[config.mk]
export PLATFORM = asap7
export DESIGN_NAME = bitwise_pipe
export DESIGN_NICKNAME = d
export VERILOG_FILES = /design/src/rtl/bitwise_pipe.sv
export SDC_FILE = /design/constraint.sdc
export NUM_CORES = 1
export LEC_CHECK = 0
export BUFFER_PORTS_ARGS = -buffer_cell BUFx2_ASAP7_75t_R
export CORE_MARGIN = 1.2
export CORE_UTILIZATION = 30
export CORNER = BC
export CTS_CLUSTER_DIAMETER = 20
export DETAILED_ROUTE_END_ITERATION = 10
export PLACE_DENSITY_LB_ADDON = 0.2
export SKIP_LAST_GASP = 1
export SYNTH_ARGS = -nofsm -noshare
export SYNTH_HDL_FRONTEND = slang
export SYNTH_SLANG_ARGS = --single-unit
[constraint.sdc]
# times in ps, capacitances in fF
create_clock -name clk -period 340 [get_ports clk]
set_input_delay 17 -clock clk [delete_from_list [all_inputs] [get_ports clk]]
set_output_delay 17 -clock clk [all_outputs]
set_load 1 [all_outputs]
[src/rtl/bitwise_pipe.sv]
// bitwise_pipe: WIDTH-bit eight-op bitwise unit with valid/ready handshake and a DEPTH-entry result FIFO.
// Optional macro BITWISE_PIPE_ZERO_FLAG_EN adds a stored per-entry zero flag on out_zero.
module bitwise_pipe #(
  parameter int unsigned WIDTH = 16,
  parameter int unsigned DEPTH = 4
) (
  input  logic                     clk,
  input  logic                     reset,
  input  logic                     in_valid,
  output logic                     in_ready,
  input  logic [WIDTH-1:0]         in_a,
  input  logic [WIDTH-1:0]         in_b,
  input  logic [2:0]               in_op,
  output logic                     out_valid,
  input  logic                     out_ready,
  output logic [WIDTH-1:0]         out_data,
  output logic [$clog2(DEPTH):0]   level
`ifdef BITWISE_PIPE_ZERO_FLAG_EN
  ,
  output logic                     out_zero
`endif
);

  localparam int unsigned AW = $clog2(DEPTH);
  localparam int unsigned LW = AW + 1;
`ifdef BITWISE_PIPE_ZERO_FLAG_EN
  localparam int unsigned EW = WIDTH + 1;
`else
  localparam int unsigned EW = WIDTH;
`endif

  logic [EW-1:0]    r_mem [DEPTH];
  logic [EW-1:0]    r_head;
  logic [LW-1:0]    r_level;
  logic [AW-1:0]    r_wr_ptr;
  logic [AW-1:0]    r_rd_ptr;
  logic             r_in_ready;
  logic             r_out_valid;

  logic [WIDTH-1:0] w_result;
  logic [EW-1:0]    w_entry;
  logic [EW-1:0]    w_head_nxt;
  logic [LW-1:0]    w_level_nxt;
  logic [AW-1:0]    w_rd_inc;
  logic             w_push;
  logic             w_pop;

  // Operation decode
  always_comb begin
    w_result = in_a;
    case (in_op)
      3'b000: w_result = ~in_a;
      3'b001: w_result = in_a & in_b;
      3'b010: w_result = in_a | in_b;
      3'b011: w_result = in_a ^ in_b;
      3'b100: w_result = ~(in_a & in_b);
      3'b101: w_result = ~(in_a | in_b);
      3'b110: w_result = ~(in_a ^ in_b);
      3'b111: w_result = in_a;
    endcase
  end

`ifdef BITWISE_PIPE_ZERO_FLAG_EN
  assign w_entry  = {(w_result == '0), w_result};
  assign out_zero = r_head[WIDTH];
`else
  assign w_entry  = w_result;
`endif

  assign w_push   = in_valid && r_in_ready;
  assign w_pop    = r_out_valid && out_ready;
  assign w_rd_inc = r_rd_ptr + AW'(1);

  always_comb begin
    w_level_nxt = r_level;
    if (w_push && !w_pop) begin
      w_level_nxt = r_level + LW'(1);
    end else if (!w_push && w_pop) begin
      w_level_nxt = r_level - LW'(1);
    end
  end

  // Head register is the visible output; it loads the new result when it lands in an empty slot.
  always_comb begin
    w_head_nxt = r_head;
    if (w_level_nxt == '0) begin
      w_head_nxt = '0;
    end else if ((r_level == '0) || (w_pop && (r_level == LW'(1)))) begin
      w_head_nxt = w_entry;
    end else if (w_pop) begin
      w_head_nxt = r_mem[w_rd_inc];
    end
  end

  always_ff @(posedge clk or posedge reset) begin
    if (reset) begin
      r_level     <= '0;
      r_wr_ptr    <= '0;
      r_rd_ptr    <= '0;
      r_in_ready  <= 1'b1;
      r_out_valid <= 1'b0;
      r_head      <= '0;
    end else begin
      r_level     <= w_level_nxt;
      r_in_ready  <= (w_level_nxt != LW'(DEPTH));
      r_out_valid <= (w_level_nxt != '0);
      r_head      <= w_head_nxt;
      if (w_push) begin
        r_wr_ptr <= r_wr_ptr + AW'(1);
      end
      if (w_pop) begin
        r_rd_ptr <= w_rd_inc;
      end
    end
  end

  always_ff @(posedge clk) begin
    if (w_push) begin
      r_mem[r_wr_ptr] <= w_entry;
    end
  end

  assign in_ready  = r_in_ready;
  assign out_valid = r_out_valid;
  assign out_data  = r_head[WIDTH-1:0];
  assign level     = r_level;

endmodule

==> flow_summary.json, run 1 <==
{
  "rsz0062_at_grt": "false",
  "start_util_pct": 30.5,
  "grt-ovfl-total": 0,
  "port-buffer-count": 59,
  "grt_max_degree": 67,
  "cts_root_buf": "BUFx4",
  "cts-resized-gates": 0,
  "first_global_vias": 5310,
  "fin_area_sq_um": 89.0,
  "cts.sinks": 89,
  "fin_crit_ps": 224,
  "fp.dieH_um": 18.8,
  "synth_top_area_cell": "DFFHQNx1",
  "wl_m3_um": 816,
  "avgSynthCellArea_sq_um": 0.127,
  "area_growth_pct": 10.4,
  "drive_gt1_share_pct": 38.1,
  "leakage_nw": 46.7,
  "cts_tree": "built",
  "dr.first_iter.drc_count": 211,
  "hpwlAfterDp_um": 1180,
  "ys_ff_latch": 89,
  "cts_hold_buf": 2,
  "hp-class": "in2async",
  "crit_type": "reg2reg",
  "synth_cells": 635,
  "fmax_mhz": 4450,
  "cts_buffers": 9,
  "skew_ps": 3.27,
  "max_cap_violations": 0,
  "grt_use_total_pct": 6.17,
  "synth.area.top_cells": "DFFHQNx1, DFFASRHQNx1, NAND2x1",
  "routed-wl-m4_um": 145,
  "clk_pin_slew_ps": 21,
  "worstPathMaxFanout": 17,
  "fp.dieW_um": 18.8,
  "final_common_cell": "INVx1",
  "critPathArrivalTime_ps": 266,
  "finalMaxSlewViolations": 0,
  "drc": 0,
  "final_cell_mix": "INVx1, NAND2x1, OA21x2",
  "m2Wirelength_um": 792,
  "start_kind": "register",
  "viasPerCell": 7.33,
  "fin_cells": 821,
  "setup_tns_ps": 0,
  "rows": 60,
  "htree_levels": 3,
  "setup_viol": 0,
  "cts_setup_buffers": 0,
  "io-pin-count": 60,
  "clock_path_buffers": 2,
  "synth_top_area_share_pct": 23.2,
  "slew_headroom_pct": 45.2,
  "yosysWarningCount": 1,
  "design.die.area_sq_um": 353,
  "worst_pin_slew_ps": 175,
  "design_power_total_mw": 2.33,
  "power_density_nw_per_um2": 26200,
  "num_vias": 6016,
  "netlist_area_sq_um": 80.6,
  "clkLatencyLatePin_ps": 49,
  "timing.final.crit_share_pct": 66.0,
  "crit_path_end_kind": "register",
  "nets": 735,
  "firstDrtPassIters": 4,
  "dp_cells": 803,
  "grt_pass1_wl_um": 2780,
  "outcome": "finished clean",
  "ant_nets": 0,
  "hold_violations": 0,
  "synth_seq_area_share_pct": 34.9,
  "ys_types": 31,
  "core-area_sq_um": 264,
  "wire_per_inst_um": 2.19,
  "diodes": 0,
  "cp.required_ps": 381,
  "place_congestion": 0.506,
  "drt_wl_total_um": 1790,
  "peakVddDrop_mv": 9.75,
  "post_dp_cell_area_sq_um": 86.8
}
Yosys cell counts (all sizes together):
| cell | count |
|---|---|
| AND2 | 7 |
| AND3 | 18 |
| AND4 | 16 |
| AO21 | 48 |
| AO211 | 2 |
| AO22 | 1 |
| AO221 | 32 |
| AO222 | 16 |
| BUF | 44 |
| DFFASRHQN | 25 |
| DFFHQN | 64 |
| INV | 96 |
| NAND2 | 82 |
| NOR2 | 33 |
| NOR3 | 1 |
| OA21 | 66 |
| OA211 | 52 |
| OA31 | 16 |
| OAI21 | 2 |
| OR2 | 1 |
| OR3 | 6 |
| OR4 | 1 |
| TIEHI | 1 |
| XNOR2 | 5 |
cell type report:
type / instances / area (sq um)
fill: 1212 / 175
tap: 120 / 3.50
tie: 25 / 1.09
sequential: 89 / 28.1
multi-input combinational: 405 / 44.6
clock inverter: 4 / 0.379
clock buffer: 12 / 1.66
timing repair buffer: 70 / 5.35
inverter: 96 / 4.29
kinds of logic (layout without fill, tap and decap cells):
| logic type | Yosys count | count (layout) | share of synthesized area (%) |
|---|---|---|---|
| AO/OA/AOI/OAI | 235 | 235 | 35.9 |
| XOR/XNOR | 5 | 5 | 0.995 |
| buffers and inverters | 140 | 182 | 9.70 |
| flip-flops | 89 | 89 | 34.9 |
| other | 1 | 25 | 0.0543 |
| AND/OR/NAND/NOR | 165 | 165 | 18.4 |
final timing paths:
check,from,endpoint,slack (ps),cells past startpoint
setup / recovery,in_ready,r_mem[2][13],116,6
max in group asynchronous,reset,in_ready,305,4
min in group clk,out_ready,r_rd_ptr[0],6,3
hold / removal,reset,out_data[0],0.6,4
hold reg to reg,r_mem[0][7],r_mem[0][7],45,2
setup reg to reg,in_ready,r_mem[2][13],116,6
stage by stage:
stage                     utilization [%]  hold WS (ps)  setup slack [ps]
after global routing                 33.7         0.438               109
after detailed placement             32.8          42.5              90.3
after global placement               32.8          42.8              93.7
after CTS                            33.7         0.325               117
after floorplan                         -          34.3               152
final                                33.7         0.633               116
layer usage:
layer	GRT usage, %	share of wire [%]	vias to the layer above
M6	0	0	0
M2	15.5	44	3363
M7	0	0	-
M4	1.65	8.1	28
M1	-	-	2341
M3	11.5	45	284
M5	1.65	2.2	0
power breakdown:
part	internal [mW]	switching, mW
Sequential	0.741	0.143
Combinational	0.635	0.528
Clock	0.135	0.147
Total	1.51	0.818
flip-flops by register name, indices dropped and copies added, names as in the netlist:
| signal | cells |
|---|---|
| r_mem | 64 |
| out_data | 16 |
| level | 3 |
| r_rd_ptr | 2 |
| r_wr_ptr | 2 |
| in_ready | 1 |
| out_valid | 1 |
critical path, stage by stage (launching register included):
cell         delay, ps
DFFASRHQNx1         53
INVx3               13
NAND2x2             14
OR3x1               65
BUFx6f              36
NAND2x1             11
OA21x2              16
Note: power is estimated with default switching activity, not from simulation.
==> inputs of run 2 (changes only) <==
Clock period 340 ps to 200 ps, I/O delays scaled along.
==> run 2 against run 1 <==
Net effect:
- wire length rose by 1.8%
- die area did not move
- sequential power rose by 71%
- critical path type unchanged
- combinational power rose by 76%
- non-clock buffer count rose by 15
- cell count rose by 1.8%
- sequential cell count did not move
- clock power rose by 100%
- final area rose by 2.9%
- utilization rose by 0.99 points
==> flow_summary.json, run 2 (same netlist as run 1, synthesis figures left out) <==
{
  "crit_type": "reg2reg",
  "peakVddDrop_mv": 22.2,
  "rsz0062_at_grt": "false",
  "wl_m3_um": 837,
  "fin_cells": 836,
  "drt_wl_total_um": 1830,
  "num_vias": 6196,
  "routed-wl-m4_um": 149,
  "dr.first_iter.drc_count": 181,
  "timing.final.crit_share_pct": 97.3,
  "power_density_nw_per_um2": 45000,
  "wire_per_inst_um": 2.18,
  "skew_ps": 2.73,
  "area_growth_pct": 13.7,
  "start_kind": "register",
  "worstPathMaxFanout": 8,
  "htree_levels": 3,
  "cts_tree": "built",
  "setup_tns_ps": 0,
  "cp.required_ps": 245,
  "cp_top_family": "compound AO/OA/AOI/OAI gates",
  "first_global_vias": 5399,
  "top_register": "r_mem",
  "worst_pin_slew_ps": 90.4,
  "grt_max_degree": 67,
  "grt-ovfl-total": 0,
  "fin_crit_ps": 195,
  "clk_pin_slew_ps": 20,
  "rows": 60,
  "cts.sinks": 89,
  "nets": 750,
  "diodes": 0,
  "max_cap_violations": 0,
  "start_util_pct": 30.5,
  "critPathBufInv": 2,
  "port-buffer-count": 59,
  "finalMaxSlewViolations": 0,
  "reg2reg_setup_slack_ps": 5,
  "io-pin-count": 60,
  "cts_buffers": 9,
  "slowest_delay_ps": 53,
  "fp.dieW_um": 18.8,
  "worst_path_max_delay_cell": "DFFASRHQNx1",
  "final_common_cell": "INVx1",
  "reg2reg_from": "in_ready",
  "m2Wirelength_um": 804,
  "clock_path_buffers": 2,
  "crit_path_end_kind": "register",
  "final_cell_mix": "INVx1, NAND2x1, OA21x2",
  "dp_cells": 814,
  "largest_reg_flops": 64,
  "setup_viol": 0,
  "clkLatencyLatePin_ps": 49,
  "setup_ws_ps": 5.32,
  "hold_violations": 0,
  "fmax_mhz": 5140,
  "cts_root_buf": "BUFx4",
  "drc": 0,
  "ant_nets": 0,
  "n_fill_cell": 1268,
  "outcome": "finished clean",
  "leakage_nw": 49.4,
  "firstDrtPassIters": 4,
  "drive_gt1_share_pct": 39.5,
  "post_dp_cell_area_sq_um": 88.4,
  "hp-class": "in2async",
  "place_ws_ps": -2.54,
  "design.die.area_sq_um": 353,
  "grt_pass1_wl_um": 2800,
  "core-area_sq_um": 264,
  "place_congestion": 0.531,
  "slew_headroom_pct": 71.7,
  "grt_use_total_pct": 6.19,
  "fin_area_sq_um": 91.6,
  "holdWs_ps": 2.63,
  "ff2ff_path_depth": 6,
  "fp.dieH_um": 18.8,
  "viasPerCell": 7.41,
  "r2r_end": "out_data[9]",
  "crit_chain": "INVx3, NAND2x2, OR4x1, OA211x2, BUFx3, AO222x2",
  "hpwlAfterDp_um": 1220,
  "critPathArrivalTime_ps": 240
}
-- run 2: changes by cell type in the layout (fill, tap and decap cells not counted), moves of 2 or more --
cell    change
BUFx24      +3
BUFx3       +5
INVx6       -2
BUFx6f      +7
BUFx2       +3
-- run 2: repair_timing --
action / in CTS / in global routing
gates resized for setup: 0 / 1
setup endpoints to repair: 0 / 15
hold buffers: 4 / 0
setup buffers: 0 / 2
endpoints found under the hold margin: 16 / 0
-- run 2: layer usage --
| metal | vias up | track usage [%] | share of wire, % |
|---|---|---|---|
| M5 | 2 | 1.43 | 1.9 |
| M4 | 27 | 1.71 | 8.2 |
| M3 | 333 | 11.6 | 46 |
| M1 | 2371 | - | - |
| M2 | 3463 | 15.5 | 44 |
| M6 | 0 | 0 | 0 |
| M7 | - | 0 | 0 |
-- run 2: worst reg2reg max path: cells and delay by family, from the launching register on --
family | cells | stage delay, ps
AOI/OAI and AO/OA | 2 | 65
DFF | 1 | 53
and+or+nand+nor | 2 | 42
buffers and inverters | 2 | 32
-- run 2: how the worst max path moves through the flow --
stage	start	to	slack, ps	depth (start not counted)
final	in_ready	out_data[9]	5	6
after global routing	in_ready	out_data[14]	0.5	6
after CTS	in_ready	out_data[14]	1	5
after detailed placement	in_op[0]	out_data[13]	-3	6
after global placement	in_op[0]	out_data[13]	0.02	6
after floorplan	level[0]	out_data[4]	12	6
-- run 2: power breakdown --
part / total (mW) / internal, mW / switching [mW]
Combinational: 2.04 / 1.13 / 0.914
Sequential: 1.51 / 1.26 / 0.250
Clock: 0.572 / 0.333 / 0.238
Total: 4.12 / 2.72 / 1.40
-- run 2: cell type report --
cell class                 count  area, sq um  area share, %
clock buffer                  15         2.49           2.72
sequential                    89         28.1           30.7
inverter                      96         4.29           4.68
clock inverter                 1       0.0729         0.0796
multi-input combinational    405         44.6           48.7
tie                           25         1.09           1.19
timing repair buffer          85         7.39           8.07
tap                          120         3.50           3.82
-- run 2: through the flow --
stage	util (%)	power [mW]
3_5_place_dp	33.5	3.56
2_1_floorplan	-	3.23
3_3_place_gp	33.5	3.53
5_1_grt	34.7	4.27
4_1_cts	34.6	4.12
6_report	34.7	4.12
==> inputs of run 3 (changes only) <==
Settings changed: CORE_UTILIZATION 30 to 45, SETUP_SLACK_MARGIN set to 30.0.
==> run 3 against run 2 <==
Net effect:
- cell count is 1.7% lower
- die area is 29% lower
- via count hardly changed
- power shrank 0.16%
- global-route usage rose by 2.2 points
==> flow_summary.json, run 3 (same netlist as run 1, synthesis figures left out) <==
{
  "num_vias": 6199,
  "core-area_sq_um": 172,
  "cp.required_ps": 244,
  "design_power_total_mw": 4.11,
  "hp-class": "in2reg",
  "grt-ovfl-total": 0,
  "fp.dieH_um": 15.8,
  "outcome": "finished clean",
  "holdWs_ps": 1.74,
  "worst_pin_slew_ps": 112,
  "peakVddDrop_mv": 15.1,
  "viasPerCell": 7.54,
  "drc": 0,
  "cts.sinks": 89,
  "final_cell_mix": "INVx1, NAND2x1, OA21x2",
  "place_ws_ps": 9.01,
  "io-pin-count": 60,
  "power_density_nw_per_um2": 44400,
  "worstPathMaxFanout": 65,
  "skew_ps": 2.68,
  "setup_tns_ps": 0,
  "critPathArrivalTime_ps": 241,
  "grt_max_degree": 66,
  "htree_levels": 3,
  "grt_pass1_wl_um": 2740,
  "min-delay-start": "out_ready",
  "start_util_pct": 46.8,
  "max_cap_violations": 0,
  "place_congestion": 0.526,
  "cts_tree": "built",
  "clk_pin_slew_ps": 19,
  "dp_cells": 785,
  "final_common_cell": "INVx1",
  "fin_crit_ps": 197,
  "drt_wl_total_um": 1770,
  "fmax_mhz": 5080,
  "clock_path_buffers": 2,
  "fin_cells": 822,
  "cp_top_family": "compound AO/OA/AOI/OAI gates",
  "multi_input_area_sq_um": 45.5,
  "diodes": 0,
  "grt_use_total_pct": 8.40,
  "largest_reg_flops": 64,
  "cts_root_buf": "BUFx4",
  "setup_viol": 0,
  "hold_violations": 0,
  "slew_headroom_pct": 64.9,
  "first_global_vias": 5755,
  "worst_path_max_delay_cell": "DFFASRHQNx1",
  "hpwlAfterDp_um": 1060,
  "post_dp_cell_area_sq_um": 87.2,
  "timing.final.crit_share_pct": 98.5,
  "top_register": "r_mem",
  "utilization_pct": 53.8,
  "startpoint": "r_rd_ptr[0]",
  "rows": 48,
  "fp.dieW_um": 15.8,
  "clkLatencyLatePin_ps": 47,
  "crit_type": "reg2reg",
  "ant_nets": 0,
  "drive_gt1_share_pct": 42.4,
  "finalMaxSlewViolations": 0,
  "slowest_delay_ps": 52,
  "start_kind": "register",
  "seq_area_sq_um": 28.1,
  "leakage_nw": 52.5,
  "critPathBufInv": 1,
  "crit_path_end_kind": "register",
  "fin_area_sq_um": 92.6,
  "design.die.area_sq_um": 249,
  "reg2reg_from": "r_rd_ptr[0]",
  "nets": 760,
  "port-buffer-count": 59,
  "crit_chain": "BUFx24, OA211x2, AO21x1, AO222x2",
  "cts_buffers": 9,
  "firstDrtPassIters": 4,
  "wire_per_inst_um": 2.15,
  "n_fill_cell": 910,
  "rsz0062_at_grt": "true",
  "area_growth_pct": 14.9,
  "setup_ws_ps": 3.04,
  "dr.first_iter.drc_count": 202
}
==> run 3: changes by cell type in the layout (fill, tap and decap cells not counted), sizes merged <==
cell / delta
BUF: +6
INV: +2
OA211: +2
==> run 3: routing by layer <==
layer | wire length [um] | GRT usage (%) | part of all wire (%)
M2 | 674 | 19.0 | 38
M5 | 35 | 2.19 | 2.0
M4 | 182 | 2.46 | 10
M3 | 876 | 17.2 | 50
M7 | 0 | 0 | 0
M6 | 0 | 0 | 0
==> run 3: timing repair <==
item                                   4_1_cts  5_1_grt
setup buffers                                9        1
setup endpoints to repair                   81       78
hold buffers                                 2        0
gates resized for setup                     16       16
pin swaps                                   10        7
endpoints found under the hold margin       15        0
cloned                                       6        3
==> run 3: final cells by class <==
type | count | area share, %
Multi-Input combinational cell | 407 | 49.2
Sequential cell | 89 | 30.4
Timing Repair Buffer | 93 | 9.75
Inverter | 96 | 4.65
Tap cell | 96 | 3.02
Clock buffer | 13 | 1.64
Tie cell | 25 | 1.18
Clock inverter | 3 | 0.205
==> run 3: path summary, 6_finish.rpt <==
check | endpoint | cells past startpoint | slack [ps]
worst max-delay path | out_data[7] | 4 | 3
worst min-delay path | r_rd_ptr[0] | 3 | 2
worst max register to register | out_data[7] | 4 | 3
worst min register to register | r_mem[1][4] | 2 | 45
max in group asynchronous | r_rd_ptr[1] | 5 | 131
min in group asynchronous | out_data[3] | 4 | 9
==> run 3: worst min-delay path: stages <==
cell and delay [ps]:
BUFx2 13, AND2x2 19, XNOR2x2 19
==> run 3: report_power, final <==
group          switching [mW]  total [mW]  internal [mW]
combinational           0.953        2.18           1.23
sequential              0.262        1.52           1.26
clock                   0.221       0.409          0.187
total                    1.44        4.11           2.68
